`src/rtl/seq_add_sub_if.sv`:
```
// seq_add_sub_if
//   Operation bus for the slice-serial adder/subtractor.
//   master : requester side  - drives start, A, B, Cin, M; sees S, Co, V, busy, done
//   slave  : arithmetic unit - sees start, A, B, Cin, M; drives S, Co, V, busy, done
//   Parameter WIDTH sets the operand/result width.
interface seq_add_sub_if #(
  parameter int WIDTH = 16
);
  logic             start;
  logic [WIDTH-1:0] A;
  logic [WIDTH-1:0] B;
  logic             Cin;
  logic             M;
  logic [WIDTH-1:0] S;
  logic             Co;
  logic             V;
  logic             busy;
  logic             done;

  modport master (
    output start, A, B, Cin, M,
    input  S, Co, V, busy, done
  );

  modport slave (
    input  start, A, B, Cin, M,
    output S, Co, V, busy, done
  );
endinterface

```
`src/rtl/seq_add_sub.sv`:
```
// seq_add_sub
//   Slice-serial two's-complement adder/subtractor. Operands are captured on
//   an accepted start and summed SLICE bits per clock, LSB slice first, with a
//   registered carry between slices. The result appears on S/Co/V together
//   with a one-cycle done pulse, N = WIDTH/SLICE edges after the start edge.
//   WIDTH must be an integer multiple of SLICE; SLICE = WIDTH is legal.
//
//   Ports
//     clk : rising-edge clock
//     rst : synchronous active-high reset (aborts any operation in flight)
//     bus : seq_add_sub_if.slave
//           start        request, accepted only in IDLE (incl. the done cycle)
//           A, B         operands
//           Cin          carry-in (M=0) / borrow-in (M=1)
//           M            0 add, 1 subtract
//           S, Co, V     registered result, carry-out (1 = no borrow), overflow
//           busy         high while RUN
//           done         one-cycle result-valid pulse
//
//   state | meaning
//   ------+-------------------------------------------------------------
//   IDLE  | waiting for start; S/Co/V hold the last result
//   RUN   | one slice summed per edge; counter holds the slice index
module seq_add_sub #(
  parameter int WIDTH = 16,
  parameter int SLICE = 4
) (
  input logic         clk,
  input logic         rst,
  seq_add_sub_if.slave bus
);

  localparam int N  = WIDTH / SLICE;
  localparam int CW = $clog2(N + 1);
  localparam logic [CW-1:0] LAST = CW'(N - 1);

  typedef enum logic {
    IDLE,
    RUN
  } state_t;

  state_t           state;
  logic [CW-1:0]    cnt;
  logic [WIDTH-1:0] a_sh;   // operand A, shifted down one slice per edge
  logic [WIDTH-1:0] b_sh;   // B, already inverted for subtract
  logic [WIDTH-1:0] acc;    // partial sum, filled from the top
  logic             carry;

  logic [SLICE:0]         slice_sum;
  logic [WIDTH+SLICE-1:0] acc_cat;
  logic [WIDTH-1:0]       acc_next;
  logic                   v_next;

  assign slice_sum = {1'b0, a_sh[SLICE-1:0]} + {1'b0, b_sh[SLICE-1:0]}
                   + {{SLICE{1'b0}}, carry};

  // New slice enters at the top; after N edges the LSB slice sits at bit 0.
  assign acc_cat  = {slice_sum[SLICE-1:0], acc};
  assign acc_next = acc_cat[WIDTH+SLICE-1:SLICE];

  // On the last slice the MSB operand bits are at SLICE-1. Carry into the
  // MSB is a^b^s there, so overflow = a^b^s^carry_out.
  assign v_next = a_sh[SLICE-1] ^ b_sh[SLICE-1] ^ slice_sum[SLICE-1] ^ slice_sum[SLICE];

  always_ff @(posedge clk) begin
    if (rst) begin
      state    <= IDLE;
      cnt      <= '0;
      a_sh     <= '0;
      b_sh     <= '0;
      acc      <= '0;
      carry    <= 1'b0;
      bus.S    <= '0;
      bus.Co   <= 1'b0;
      bus.V    <= 1'b0;
      bus.busy <= 1'b0;
      bus.done <= 1'b0;
    end else begin
      bus.done <= 1'b0;
      case (state)
        IDLE: begin
          if (bus.start) begin
            a_sh     <= bus.A;
            b_sh     <= bus.M ? ~bus.B : bus.B;
            carry    <= bus.Cin ^ bus.M;
            cnt      <= '0;
            state    <= RUN;
            bus.busy <= 1'b1;
          end
        end
        RUN: begin
          a_sh  <= a_sh >> SLICE;
          b_sh  <= b_sh >> SLICE;
          acc   <= acc_next;
          carry <= slice_sum[SLICE];
          cnt   <= cnt + 1'b1;
          if (cnt == LAST) begin
            state    <= IDLE;
            bus.busy <= 1'b0;
            bus.done <= 1'b1;
            bus.S    <= acc_next;
            bus.Co   <= slice_sum[SLICE];
            bus.V    <= v_next;
          end
        end
        default: state <= IDLE;
      endcase
    end
  end

endmodule

```
`src/flat_wrapper.sv`:
```
// flat-port wrapper written by rule: the top's interface ports become plain ports
module seq_add_sub_flat 
#(
  parameter int WIDTH = 16,
  parameter int SLICE = 4
)
  (clk, rst, bus_start, bus_A, bus_B, bus_Cin, bus_M, bus_S, bus_Co, bus_V, bus_busy, bus_done);
  seq_add_sub_if #(.WIDTH(WIDTH)) bus_i ();
  input logic clk;
  input logic rst;
  input wire logic [$bits(bus_i.start)-1:0] bus_start;
  input wire logic [$bits(bus_i.A)-1:0] bus_A;
  input wire logic [$bits(bus_i.B)-1:0] bus_B;
  input wire logic [$bits(bus_i.Cin)-1:0] bus_Cin;
  input wire logic [$bits(bus_i.M)-1:0] bus_M;
  output wire logic [$bits(bus_i.S)-1:0] bus_S;
  output wire logic [$bits(bus_i.Co)-1:0] bus_Co;
  output wire logic [$bits(bus_i.V)-1:0] bus_V;
  output wire logic [$bits(bus_i.busy)-1:0] bus_busy;
  output wire logic [$bits(bus_i.done)-1:0] bus_done;
  assign bus_i.start = bus_start;
  assign bus_i.A = bus_A;
  assign bus_i.B = bus_B;
  assign bus_i.Cin = bus_Cin;
  assign bus_i.M = bus_M;
  assign bus_S = bus_i.S;
  assign bus_Co = bus_i.Co;
  assign bus_V = bus_i.V;
  assign bus_busy = bus_i.busy;
  assign bus_done = bus_i.done;
  seq_add_sub #(.WIDTH(WIDTH), .SLICE(SLICE)) u_core (.clk(clk), .rst(rst), .bus(bus_i));
endmodule
```
`config.mk`:
```
export PLATFORM = ihp-sg13g2
export DESIGN_NAME = seq_add_sub_flat
export DESIGN_NICKNAME = d
export VERILOG_FILES = /design/src/rtl/seq_add_sub_if.sv /design/src/rtl/seq_add_sub.sv /design/src/flat_wrapper.sv
export SDC_FILE = /design/constraint.sdc
export NUM_CORES = 1
export LEC_CHECK = 0
export ABC_AREA = 1
export BUFFER_PORTS_ARGS = -buffer_cell sg13g2_buf_2
export CAP_MARGIN = 20
export CORE_UTILIZATION = 56
export DETAILED_ROUTE_END_ITERATION = 16
export HOLD_SLACK_MARGIN = 0.03
export PLACE_DENSITY = 0.92
export SLEW_MARGIN = 20
export SYNTH_ARGS = -nofsm -noshare
export SYNTH_HDL_FRONTEND = slang
export SYNTH_SLANG_ARGS = --single-unit
```
`constraint.sdc`:
```
create_clock -name clk -period 1 [get_ports clk]
set_input_delay 0.05 -clock clk [delete_from_list [all_inputs] [get_ports clk]]
set_output_delay 0.05 -clock clk [all_outputs]
set_load 0.01 [all_outputs]
```
Word-level counts from Yosys, hierarchy flattened --
Cells that the tools add are included.
Word-level totals: bits of input ports 37, output and inout port bits 20, bits in latches 0, bits in read-only memories 0, register bits 73, memories kept 0, RAM bits 0, word-level logic and storage cells 42
Operators by class: $mul 0, equal/unequal tests 3, bitwise gates (word level) 6, divide/modulo/power cells 0, shift-type cells 0, muxes and demuxes 16, $add $sub $neg 3, reduce and logical (&&, ||, !) cells 3, order comparisons 0
Operator list (count):
- 16-bit one-hot mux with 2 select lines | 2
- 16-bit two-way mux | 3
- 16-bit NOT | 1
- 1-bit two-way mux | 6
- 1-bit one-hot mux with 2 select lines | 3
- 3-bit one-hot mux with 2 select lines | 1
- 4-bit by 4-bit adder with 5-bit output | 1
- 5-bit by 1-bit adder with 5-bit output | 1
- 2-bit != test, second input constant | 2
- 2-bit AND reduction | 2
- 1-bit bitwise XOR | 4
- 3-bit by 1-bit adder with 3-bit output, second input constant | 1
- 3-bit by 2-bit == test with 1-bit output, second input constant | 1
- 3-bit two-way mux | 1
- 2-bit OR reduction | 1
- 1-bit NOT | 1

Logic depth before layout (Yosys ltp) --
Gate-level depths: netlist of the first run.
depth in word-level cells 4, gate-level depth with buffers 10, mapped depth without buffers 10

Worst setup path after synthesis of the first run --
Ideal clock, no wire load.
path kind register to register, from register u_core.state, to register, netlist name u_core.bus.S[10], period minus slack after synthesis 862 ps, cell stages (with the launch flop) 7, library setup time 127 ps, buffers on the path 2, setup slack 138 ps, data required time 873 ps, arrival 735 ps, cells stage by stage dfrbpq_1 buf_8 nand3_1 nor2_2 nand2_2 buf_4 o21ai_1
Between the ends: longest elaborated chain between the ends 1
Ends and longest elaborated chain:
- from (decl) | line seq_add_sub.sv:42 | state_t state;
- from (signal assigned) | line seq_add_sub.sv:67 | state <= IDLE;
- from (signal assigned) | line seq_add_sub.sv:87 | state <= RUN;
- from (signal assigned) | line seq_add_sub.sv:98 | state <= IDLE;
- 2-bit AND reduction (no source line)
Every way passes these cells. A chain may end at the register's enable or synchronous reset.

Final worst setup path of the first run --
from register u_core.a_sh[0], to register u_core.carry
Between the ends: longest elaborated chain between the ends 3
Ends and longest elaborated chain:
- from (decl) | line seq_add_sub.sv:44 | logic [WIDTH-1:0] a_sh;
- from (signal assigned) | line seq_add_sub.sv:83 | a_sh <= bus.A;
- from (signal assigned) | line seq_add_sub.sv:92 | a_sh <= a_sh >> SLICE;
- 4-bit by 4-bit adder with 5-bit output | line seq_add_sub.sv:54 | assign slice_sum = {1'b0, a_sh[SLICE-1:0]} + {1'b0, b_sh[SLICE-1:0]}
- 5-bit by 1-bit adder with 5-bit output | line seq_add_sub.sv:55 | + {{SLICE{1'b0}}, carry};
- 1-bit one-hot mux with 2 select lines | line seq_add_sub.sv:80 | case (state)
- to (signal assigned) | line seq_add_sub.sv:85 | carry <= bus.Cin ^ bus.M;
- to (signal assigned) | line seq_add_sub.sv:95 | carry <= slice_sum[SLICE];
- to (decl) | line seq_add_sub.sv:47 | logic carry;
Every way passes these cells.

==> results of run 1 <==
sequential cells by signal, summed over array words and instances, names as in the netlist:
register and cells:
u_core.a_sh 16, u_core.acc 12, u_core.b_sh 16, u_core.bus.Co 1
u_core.bus.S 16, u_core.bus.V 1, u_core.bus.busy 1, u_core.bus.done 1
u_core.carry 1, u_core.cnt 3, u_core.state 1
report_power, final:
| group | internal [W] | total (W) | switching [W] |
|---|---|---|---|
| Sequential | 0.00389 | 0.00394 | 0.0000518 |
| Clock | 0.00124 | 0.00200 | 0.000761 |
| Combinational | 0.000257 | 0.000538 | 0.000281 |
| Total | 0.00538 | 0.00648 | 0.00109 |
logic make-up (layout without fill, tap and decap cells):
group | count (synthesis) | in the layout | share of synthesized area
other | 1 | 69 | 0.00126
buffers and inverters | 44 | 180 | 0.0561
AND/OR/NAND/NOR | 108 | 108 | 0.148
XOR/XNOR | 19 | 19 | 0.0479
AO/OA/AOI/OAI | 89 | 89 | 0.160
flip-flops | 69 | 69 | 0.587
path summary, 6_finish.rpt:
path / depth (start not counted) / end / slack, ns / startpoint
worst max register to register: 8 / u_core.carry / 0.04 / u_core.a_sh[0]
worst min-delay path: 5 / u_core.carry / 0.05 / bus_Cin
worst min register to register: 2 / u_core.bus.S[3] / 0.29 / u_core.bus.S[3]
worst max-delay path: 8 / u_core.carry / 0.04 / u_core.a_sh[0]
stage by stage:
step	total power, W	setup TNS (ns)	hold slack, ns
floorplan	0.00424	0	0.174
finish	0.00648	0	0.0550
detailed placement	0.00438	0	0.252
CTS	0.00647	0	0.0454
global route	0.00670	-0.0383	0.0449
global placement	0.00436	0	0.241
critical path, stage by stage (launching register included):
cell and delay [ns]:
dfrbpq_2 0.22, nor2_2 0.06, o21ai_1 0.13, nand2_1 0.09, nand2_2 0.05, nand2_2 0.07
nand3_1 0.07, nand2_1 0.07, a21oi_1 0.07
routing by layer:
layer   vias to the layer above  global-route usage  share of wire
Metal1                     1497                   -              -
Metal2                     1276               0.277           0.56
Metal3                      111               0.124           0.37
Metal4                        0             0.00764          0.069
Metal5                        -                   0              0
layout make-up:
type / count / area (um^2)
clock inverter: 11 / 59.9
fill: 356 / 1960
tie: 69 / 501
clock buffer: 17 / 392
inverter: 24 / 140
sequential: 69 / 3390
multi-input combinational: 216 / 2080
timing repair buffer: 128 / 1400
repair_timing:
action,in CTS,in global routing
endpoints found under the setup margin,5,42
pin swaps,0,4
endpoints found under the hold margin,35,0
hold buffers,37,0
setup buffers,0,4
resized for setup,4,13
cloned,0,0
layout by cell type (no fill, tap or decap):
master / synthesis / layout
inv_2: 1 / 2
buf_1: 12 / 24
nor2_2: 3 / 5
o21ai_1: 31 / 31
nand2_1: 49 / 44
tiehi: 1 / 69
a221oi_1: 17 / 17
inv_1: 22 / 32
dlygate4sd3_1: 0 / 36
buf_4: 2 / 4
dfrbpq_1: 69 / 66
buf_2: 5 / 65
nand2b_1: 2 / 2
nor2b_2: 0 / 1
buf_8: 1 / 16
a22oi_1: 11 / 11
nand3_1: 7 / 7
xnor2_1: 3 / 3
nor2b_1: 20 / 19
nor2_1: 26 / 24
dfrbpq_2: 0 / 3
xor2_1: 16 / 16
nand2_2: 1 / 6
inv_4: 1 / 1
a21oi_1: 30 / 30
==> flow_metrics.tcl, run 1 <==
set metrics [dict create \
    port-buffer-count 56 \
    setup_viol 0 \
    wl_metal2_um 6880 \
    cts.clk_slew.worst_paths_ns 0.03 \
    grt-ovfl-total 0 \
    synth_seq_cells 69 \
    p_leak_nw 186 \
    grt_pass1_vias 2977 \
    synth_common_cells "69 x dfrbpq_1, 49 x nand2_1, 31 x o21ai_1, 30 x a21oi_1, 26 x nor2_1" \
    crit_fanout 3 \
    detail_route.iter0.violations 253 \
    dr.pass1.iters 4 \
    routed_wirelength_um 12300 \
    dp_slack_ns 0.0135 \
    powerDensity_nw_per_um2 815 \
    setup_ws_ns 0.0448 \
    yosysMostFrequentCell "dfrbpq_1" \
    drc 0 \
    worst-setup-path-type "reg2reg" \
    cts-root-buf "buf_4" \
    antenna_found_initial 0 \
    num_rows 26 \
    yosysUniqueCellTypes 22 \
    die_area_um2 18600 \
    tightest_slew_ns 0.188 \
    synth_top_area_frac 0.587 \
    die_width_um 136 \
    routedWlPerCell_um 22.9 \
    crit_required_ns 1.21 \
    cts.sinks 69 \
    relSlewSlack 0.925 \
    metal3WireLength_um 4540 \
    syn_area_per_cell_um2 17.4 \
    ios 57 \
    ant_nets 0 \
    layout.cells.non_filler 534 \
    vias 2884 \
    drv_cap 0 \
    hold_violations 0 \
    finalNetCount 562 \
    cp.arrival_ns 1.16 \
    dpl_cell_area_um2 6830 \
    final_max_slew_viol_count 0 \
    final_util 0.802 \
    yosys.area.top_type "dfrbpq_1" \
    status "finished with violations" \
    fmax_mhz 1050 \
    fin_crit_ns 0.955 \
    seq_area_frac_synth 0.587 \
    drive_gt1_frac 0.193 \
    metal4RoutedLength_um 841 \
    synthFlopType "dfrbpq_1" \
    end_kind "flop" \
    clock_latency_ns 0.33 \
    grt_start_max_net_pins 17 \
    cts_buffers 17 \
    post_drt_via_cell_ratio 5.40 \
    netlist_area_um2 5760 \
    dp.cells 466 \
    grt_use_total 0.0973 \
    grt_pass1_wl_um 19600 \
    finClkSkew_ns 0.00232 \
    clockBufferDepth 2 \
    start_kind "flop" \
    drv_fanout 1 \
    syn_to_final_growth_pct 38.1 \
    core_um2 9910 \
    initial_core_util 0.581 \
    violations "max-fanout violations" \
    nWellTaps 0 \
    synthTopCellsByArea "dfrbpq_1 59%, nand2_1 6.2%, o21ai_1 4.9%" \
    gp_congestion 0.530 \
    rsz0062_at_grt "true" \
    hpwlAfterDp_um 8160 \
    yosysWarnings 1 \
    peakVddDrop_uv 19000 \
    hold_path.class "in2reg" \
    fp.dieH_um 136 \
    syn_inst 330 \
    period_share 0.955 \
    cts_tree "built" \
    design_area_um2 7950 \
    htree_num_levels 4 \
    antennaDiodeCount 0 \
]
No activity file was read; power rests on OpenSTA's default activity.
==> run 2, diff against run 1 <==
ABC_AREA = not set   (was 1)
CORE_UTILIZATION = 57   (was 56)
==> flow_metrics.tcl, run 2 <==
set metrics [dict create \
    syn_to_final_growth_pct 37.8 \
    drc 0 \
    core_um2 10600 \
    synth_seq_cells 69 \
    port-buffer-count 56 \
    routedWlPerCell_um 29.2 \
    peakVddDrop_uv 9820 \
    final_util 0.808 \
    relSlewSlack 0.922 \
    powerDensity_nw_per_um2 778 \
    setup_ws_ns -0.215 \
    grt_pass1_wl_um 23700 \
    cp_cell_sequence "o21ai_1, a21o_1, a221oi_1, buf_2, buf_2, a21oi_2, a21oi_2" \
    violations "max-fanout violations, negative setup slack" \
    period_share 1.22 \
    num_rows 27 \
    cts.sinks 69 \
    final_max_slew_viol_count 0 \
    seq_area_frac_synth 0.542 \
    grt_use_metal3 0.137 \
    use_metal2 0.316 \
    yosysWarnings 1 \
    grt_use_total 0.111 \
    end_kind "flop" \
    detail_route.iter0.violations 423 \
    status "finished with violations" \
    antennaDiodeCount 0 \
    synth_top_area_frac 0.542 \
    fmax_mhz 823 \
    fin_crit_ns 1.22 \
    crit_required_ns 1.21 \
    die_width_um 140 \
    hpwlAfterDp_um 9050 \
    dp_slack_ns -0.129 \
    slowest_stage "dfrbpq_2" \
    vias 3809 \
    p_sw_frac 0.192 \
    tightest_slew_ns 0.196 \
    cts.clk_slew.worst_paths_ns 0.04 \
    start_kind "flop" \
    syn_area_per_cell_um2 16.2 \
    clock_latency_ns 0.34 \
    wl_metal2_um 8680 \
    gp_congestion 0.501 \
    tns_ns -1.37 \
    drv_cap 0 \
    finalNetCount 634 \
    p_switching_w 0.00129 \
    initial_core_util 0.586 \
    ios 57 \
    p_comb_frac 0.097 \
    syn_inst 385 \
    antenna_found_initial 0 \
    ant_nets 0 \
    holdWs_ns 0.0592 \
    grtUsagemetal4 0.0182 \
    p_int_w 0.00540 \
    rsz0062_at_grt "true" \
    hold_path.class "in2reg" \
    yosysMostFrequentCell "nand2_1" \
    cp.arrival_ns 1.42 \
    dp.cells 541 \
    metal3WireLength_um 6190 \
    r2r_slack_ns -0.22 \
    final_common_cell "nand2_1" \
    layout.cells.non_filler 606 \
    nWellTaps 0 \
    yosysUniqueCellTypes 24 \
    p_leak_nw 195 \
    setup_viol 9 \
    synth_common_cells "111 x nand2_1, 81 x a21oi_1, 69 x dfrbpq_1, 24 x nor2_1, 24 x xnor2_1" \
    netlist_area_um2 6230 \
    sequentialPowerShare 0.589 \
    synthFlopType "dfrbpq_1" \
    htree_num_levels 4 \
    drive_gt1_frac 0.186 \
    cpPeakStageDelay_ns 0.20 \
    synthTopCellsByArea "dfrbpq_1 54%, nand2_1 13%, a21oi_1 12%" \
    grt-ovfl-total 0 \
    worst-setup-path-type "reg2reg" \
    metal4RoutedLength_um 2770 \
    cts_tree "built" \
    routed_wirelength_um 17700 \
    grt_start_max_net_pins 17 \
    hold_violations 0 \
    final_cell_mix "107 x nand2_1, 76 x a21oi_1, 73 x buf_2" \
    cts_buffers 17 \
    fp.dieH_um 140 \
    die_area_um2 19500 \
    yosys.area.top_type "dfrbpq_1" \
    finClkSkew_ns 0.00590 \
    dr.pass1.iters 4 \
    clkPwrFrac 0.314 \
    cts-root-buf "buf_4" \
    drv_fanout 1 \
    reg.largest.list "u_core.a_sh: 16 flops, u_core.b_sh: 16 flops, u_core.bus.S: 16 flops" \
    grt_pass1_vias 3443 \
    top_usage_layer "Metal2" \
    crit_fanout 3 \
    post_drt_via_cell_ratio 6.29 \
    clockBufferDepth 2 \
]
## run 2: cell count changes after synthesis, sizes merged, moves of 7 or more
cell	change
inv	-20
buf	+7
nor2b	-17
a221oi	-16
xor2	-13
a21oi	+51
nand2	+61
a22oi	-10
o21ai	-21
mux2	+13
xnor2	+21
## run 2: kinds of logic after synthesis
group / Yosys count / share of synthesized area
xor gates and xnor gates: 27 / 0.0629
other: 1 / 0.00116
muxes: 13 / 0.0381
AOI/OAI and AO/OA: 94 / 0.139
DFF: 69 / 0.542
buffers and inverters: 31 / 0.0367
and+or+nand+nor: 150 / 0.180
## run 2: layout make-up
type	count	area (um^2)
repair buffers	152	1570
clock inverters	11	59.9
tie cells	69	501
clock buffers	17	392
flip-flops and latches	69	3390
inverters	4	21.8
multi-input cells	284	2660
fillers	384	2040
## run 2: stage by stage
step,instance area [um^2],total power [W]
after floorplan,6730,0.00426
after global placement,7500,0.00441
after detailed placement,7500,0.00443
after CTS,8420,0.00652
after global routing,8590,0.00686
final,8590,0.00668
## run 2: power groups by stage
| stage | clock, W | sequential, W | combinational (W) |
|---|---|---|---|
| after floorplan | 0 | 0.00395 | 0.000310 |
| after global placement | 0 | 0.00396 | 0.000453 |
| after detailed placement | 0 | 0.00396 | 0.000471 |
| after CTS | 0.00204 | 0.00393 | 0.000556 |
| after global routing | 0.00222 | 0.00394 | 0.000696 |
| final | 0.00210 | 0.00394 | 0.000648 |
## run 2: worst paths after layout
| path | cells after the start | endpoint | start |
|---|---|---|---|
| min | 4 | u_core.a_sh[1] | bus_A[1] |
| max | 7 | u_core.carry | u_core.a_sh[0] |
| max reg2reg | 7 | u_core.carry | u_core.a_sh[0] |
| min reg2reg | 2 | u_core.a_sh[13] | u_core.a_sh[13] |
## run 2: timing repair
action	4_1_cts	5_1_grt
setup buffers	3	6
hold buffers	27	1
endpoints found under the hold margin	26	1
resized for setup	2	29
pin swaps	8	14
endpoints found under the setup margin	9	57
cloned	0	0
## run 2: layer usage
| metal | share of wire | vias up |
|---|---|---|
| Metal1 | - | 1696 |
| Metal2 | 0.49 | 1761 |
| Metal3 | 0.35 | 346 |
| Metal4 | 0.16 | 6 |
| Metal5 | 0.0031 | - |
## run 2: critical path, delay by kind of cell (launching register included)
kind	cells	cell delay [ns]
AOI/OAI and AO/OA	5	0.64
buffers and inverters	2	0.24
DFF	1	0.20
==> run 3, diff against run 2 <==
--- a/config.mk
+++ b/config.mk
@@ -12,3 +12,3 @@
 export HOLD_SLACK_MARGIN = 0.03
-export PLACE_DENSITY = 0.92
+export PLACE_DENSITY = 0.82
 export SLEW_MARGIN = 20
--- a/constraint.sdc
+++ b/constraint.sdc
@@ -3,2 +3,2 @@
 set_output_delay 0.05 -clock clk [all_outputs]
-set_load 0.01 [all_outputs]
+set_load 0.1 [all_outputs]
==> flow_metrics.tcl, run 3 (synthesis results as in run 2) <==
set metrics [dict create \
    status "finished with violations" \
    violations "max-fanout violations, negative setup slack" \
    vias 3076 \
    seqCellArea_um2 3390 \
    crit_required_ns 1.21 \
    ios 57 \
    drc 0 \
    final_max_slew_viol_count 0 \
    cts-root-buf "buf_4" \
    dpl_cell_area_um2 7580 \
    clockBufferDepth 2 \
    multiInputGateArea_um2 2640 \
    p_leak_nw 194 \
    routedWlPerCell_um 21.1 \
    grt_pass1_wl_um 19500 \
    syn_to_final_growth_pct 35.1 \
    holdWs_ns 0.0392 \
    htree_num_levels 4 \
    die_area_um2 19500 \
    crit_fanout 3 \
    grt-ovfl-total 0 \
    num_rows 27 \
    routed_wirelength_um 12400 \
    initial_core_util 0.586 \
    detail_route.iter0.violations 176 \
    fp.dieH_um 140 \
    total_power_w 0.00650 \
    hold_violations 0 \
    relSlewSlack 0.904 \
    start_kind "flop" \
    grt_start_max_net_pins 17 \
    setup_ws_ns -0.0606 \
    post_drt_via_cell_ratio 5.22 \
    crit_family "compound AO/OA/AOI/OAI gates" \
    core_um2 10600 \
    hold_path.class "in2reg" \
    tightest_slew_ns 0.240 \
    drv_cap 0 \
    worst-setup-path-type "reg2reg" \
    grt_use_total 0.0889 \
    cts.sinks 69 \
    nFillCells 441 \
    dp.cells 538 \
    cp_cell_sequence "o21ai_1, a21o_1, a221oi_1, buf_2, mux2_2, a21oi_2" \
    antennaDiodeCount 0 \
    slowest_stage "dfrbpq_2" \
    setup_viol 7 \
    antenna_found_initial 0 \
    design_area_um2 8420 \
    gp_congestion 0.508 \
    rsz0062_at_grt "true" \
    finClkSkew_ns 0.00424 \
    dr.pass1.iters 4 \
    cts_buffers 17 \
    cts_tree "built" \
    ant_nets 0 \
    peakVddDrop_uv 6830 \
    path_buf_inv 1 \
    cts.clk_slew.worst_paths_ns 0.03 \
    grt_pass1_vias 3075 \
    end_kind "flop" \
    cp.arrival_ns 1.27 \
    reg.largest.list "u_core.a_sh: 16 flops, u_core.b_sh: 16 flops, u_core.bus.S: 16 flops" \
    drive_gt1_frac 0.177 \
    finalNetCount 617 \
    fin_crit_ns 1.06 \
    hpwlAfterDp_um 9050 \
    port-buffer-count 56 \
    fmax_mhz 943 \
    drv_fanout 1 \
    final_common_cell "nand2_1" \
    clock_latency_ns 0.33 \
    layout.cells.non_filler 589 \
    powerDensity_nw_per_um2 772 \
    final_cell_mix "111 x nand2_1, 77 x a21oi_1, 69 x tiehi" \
    cpPeakStageDelay_ns 0.20 \
    period_share 1.06 \
    die_width_um 140 \
    nWellTaps 0 \
]
## run 3: cell count changes in the layout (fill, tap and decap cells not counted), moves of 4 or more
cell / before / now
buf_1: 44 / 40
buf_8: 19 / 24
buf_2: 73 / 66
dlygate4sd3_1: 28 / 19
nand2_1: 107 / 111
nand2_2: 4 / 0
## run 3: power breakdown
part | internal [W] | switching [W]
Sequential | 0.00388 | 0.0000494
Clock | 0.00124 | 0.000769
Combinational | 0.000266 | 0.000306
Total | 0.00538 | 0.00112
## run 3: path summary, 6_finish.rpt
path / depth (start not counted) / start / endpoint / slack [ns]
max: 6 / u_core.a_sh[0] / u_core.bus.V / -0.06
max reg2reg: 6 / u_core.a_sh[0] / u_core.bus.V / -0.06
min reg2reg: 2 / u_core.a_sh[15] / u_core.a_sh[11] / 0.29
min: 4 / bus_A[3] / u_core.a_sh[3] / 0.04
## run 3: per-layer routing
layer / wire length, um / GRT usage / vias to the layer above / part of all wire
Metal4: 446 / 0.00192 / 0 / 0.036
Metal2: 7250 / 0.246 / 1332 / 0.58
Metal1: - / - / 1655 / -
Metal3: 4730 / 0.123 / 89 / 0.38
Metal5: 0 / 0 / - / 0
## run 3: layout make-up
type,instances,share of cell area
clock buffers,17,0.0465
clock inverters,11,0.00711
inverters,4,0.00280
multi-input cells,284,0.314
flip-flops and latches,69,0.402
tie cells,69,0.0595
repair buffers,135,0.168
## run 3: tightest hold or removal path, cell delays in order
cell and delay (ns):
buf_2 0.06, mux2_1 0.12, nand2_1 0.04, a21oi_1 0.06
## run 3: repair_timing
item | 4_1_cts | 5_1_grt
hold buffers | 19 | 0
pin swaps | 2 | 9
setup endpoints to repair | 7 | 30
hold endpoints to repair | 18 | 0
gates resized for setup | 3 | 11
setup buffers | 3 | 2
## run 3: stage by stage
step                utilization  TNS (ns)  worst slack [ns]
global placement          0.713   -0.0161           -0.0161
CTS                       0.787   -0.0195           -0.0195
global route              0.792    -0.630           -0.0980
detailed placement        0.713   -0.0394           -0.0313
finish                    0.792    -0.189           -0.0606
floorplan                     -   -0.0385           -0.0385
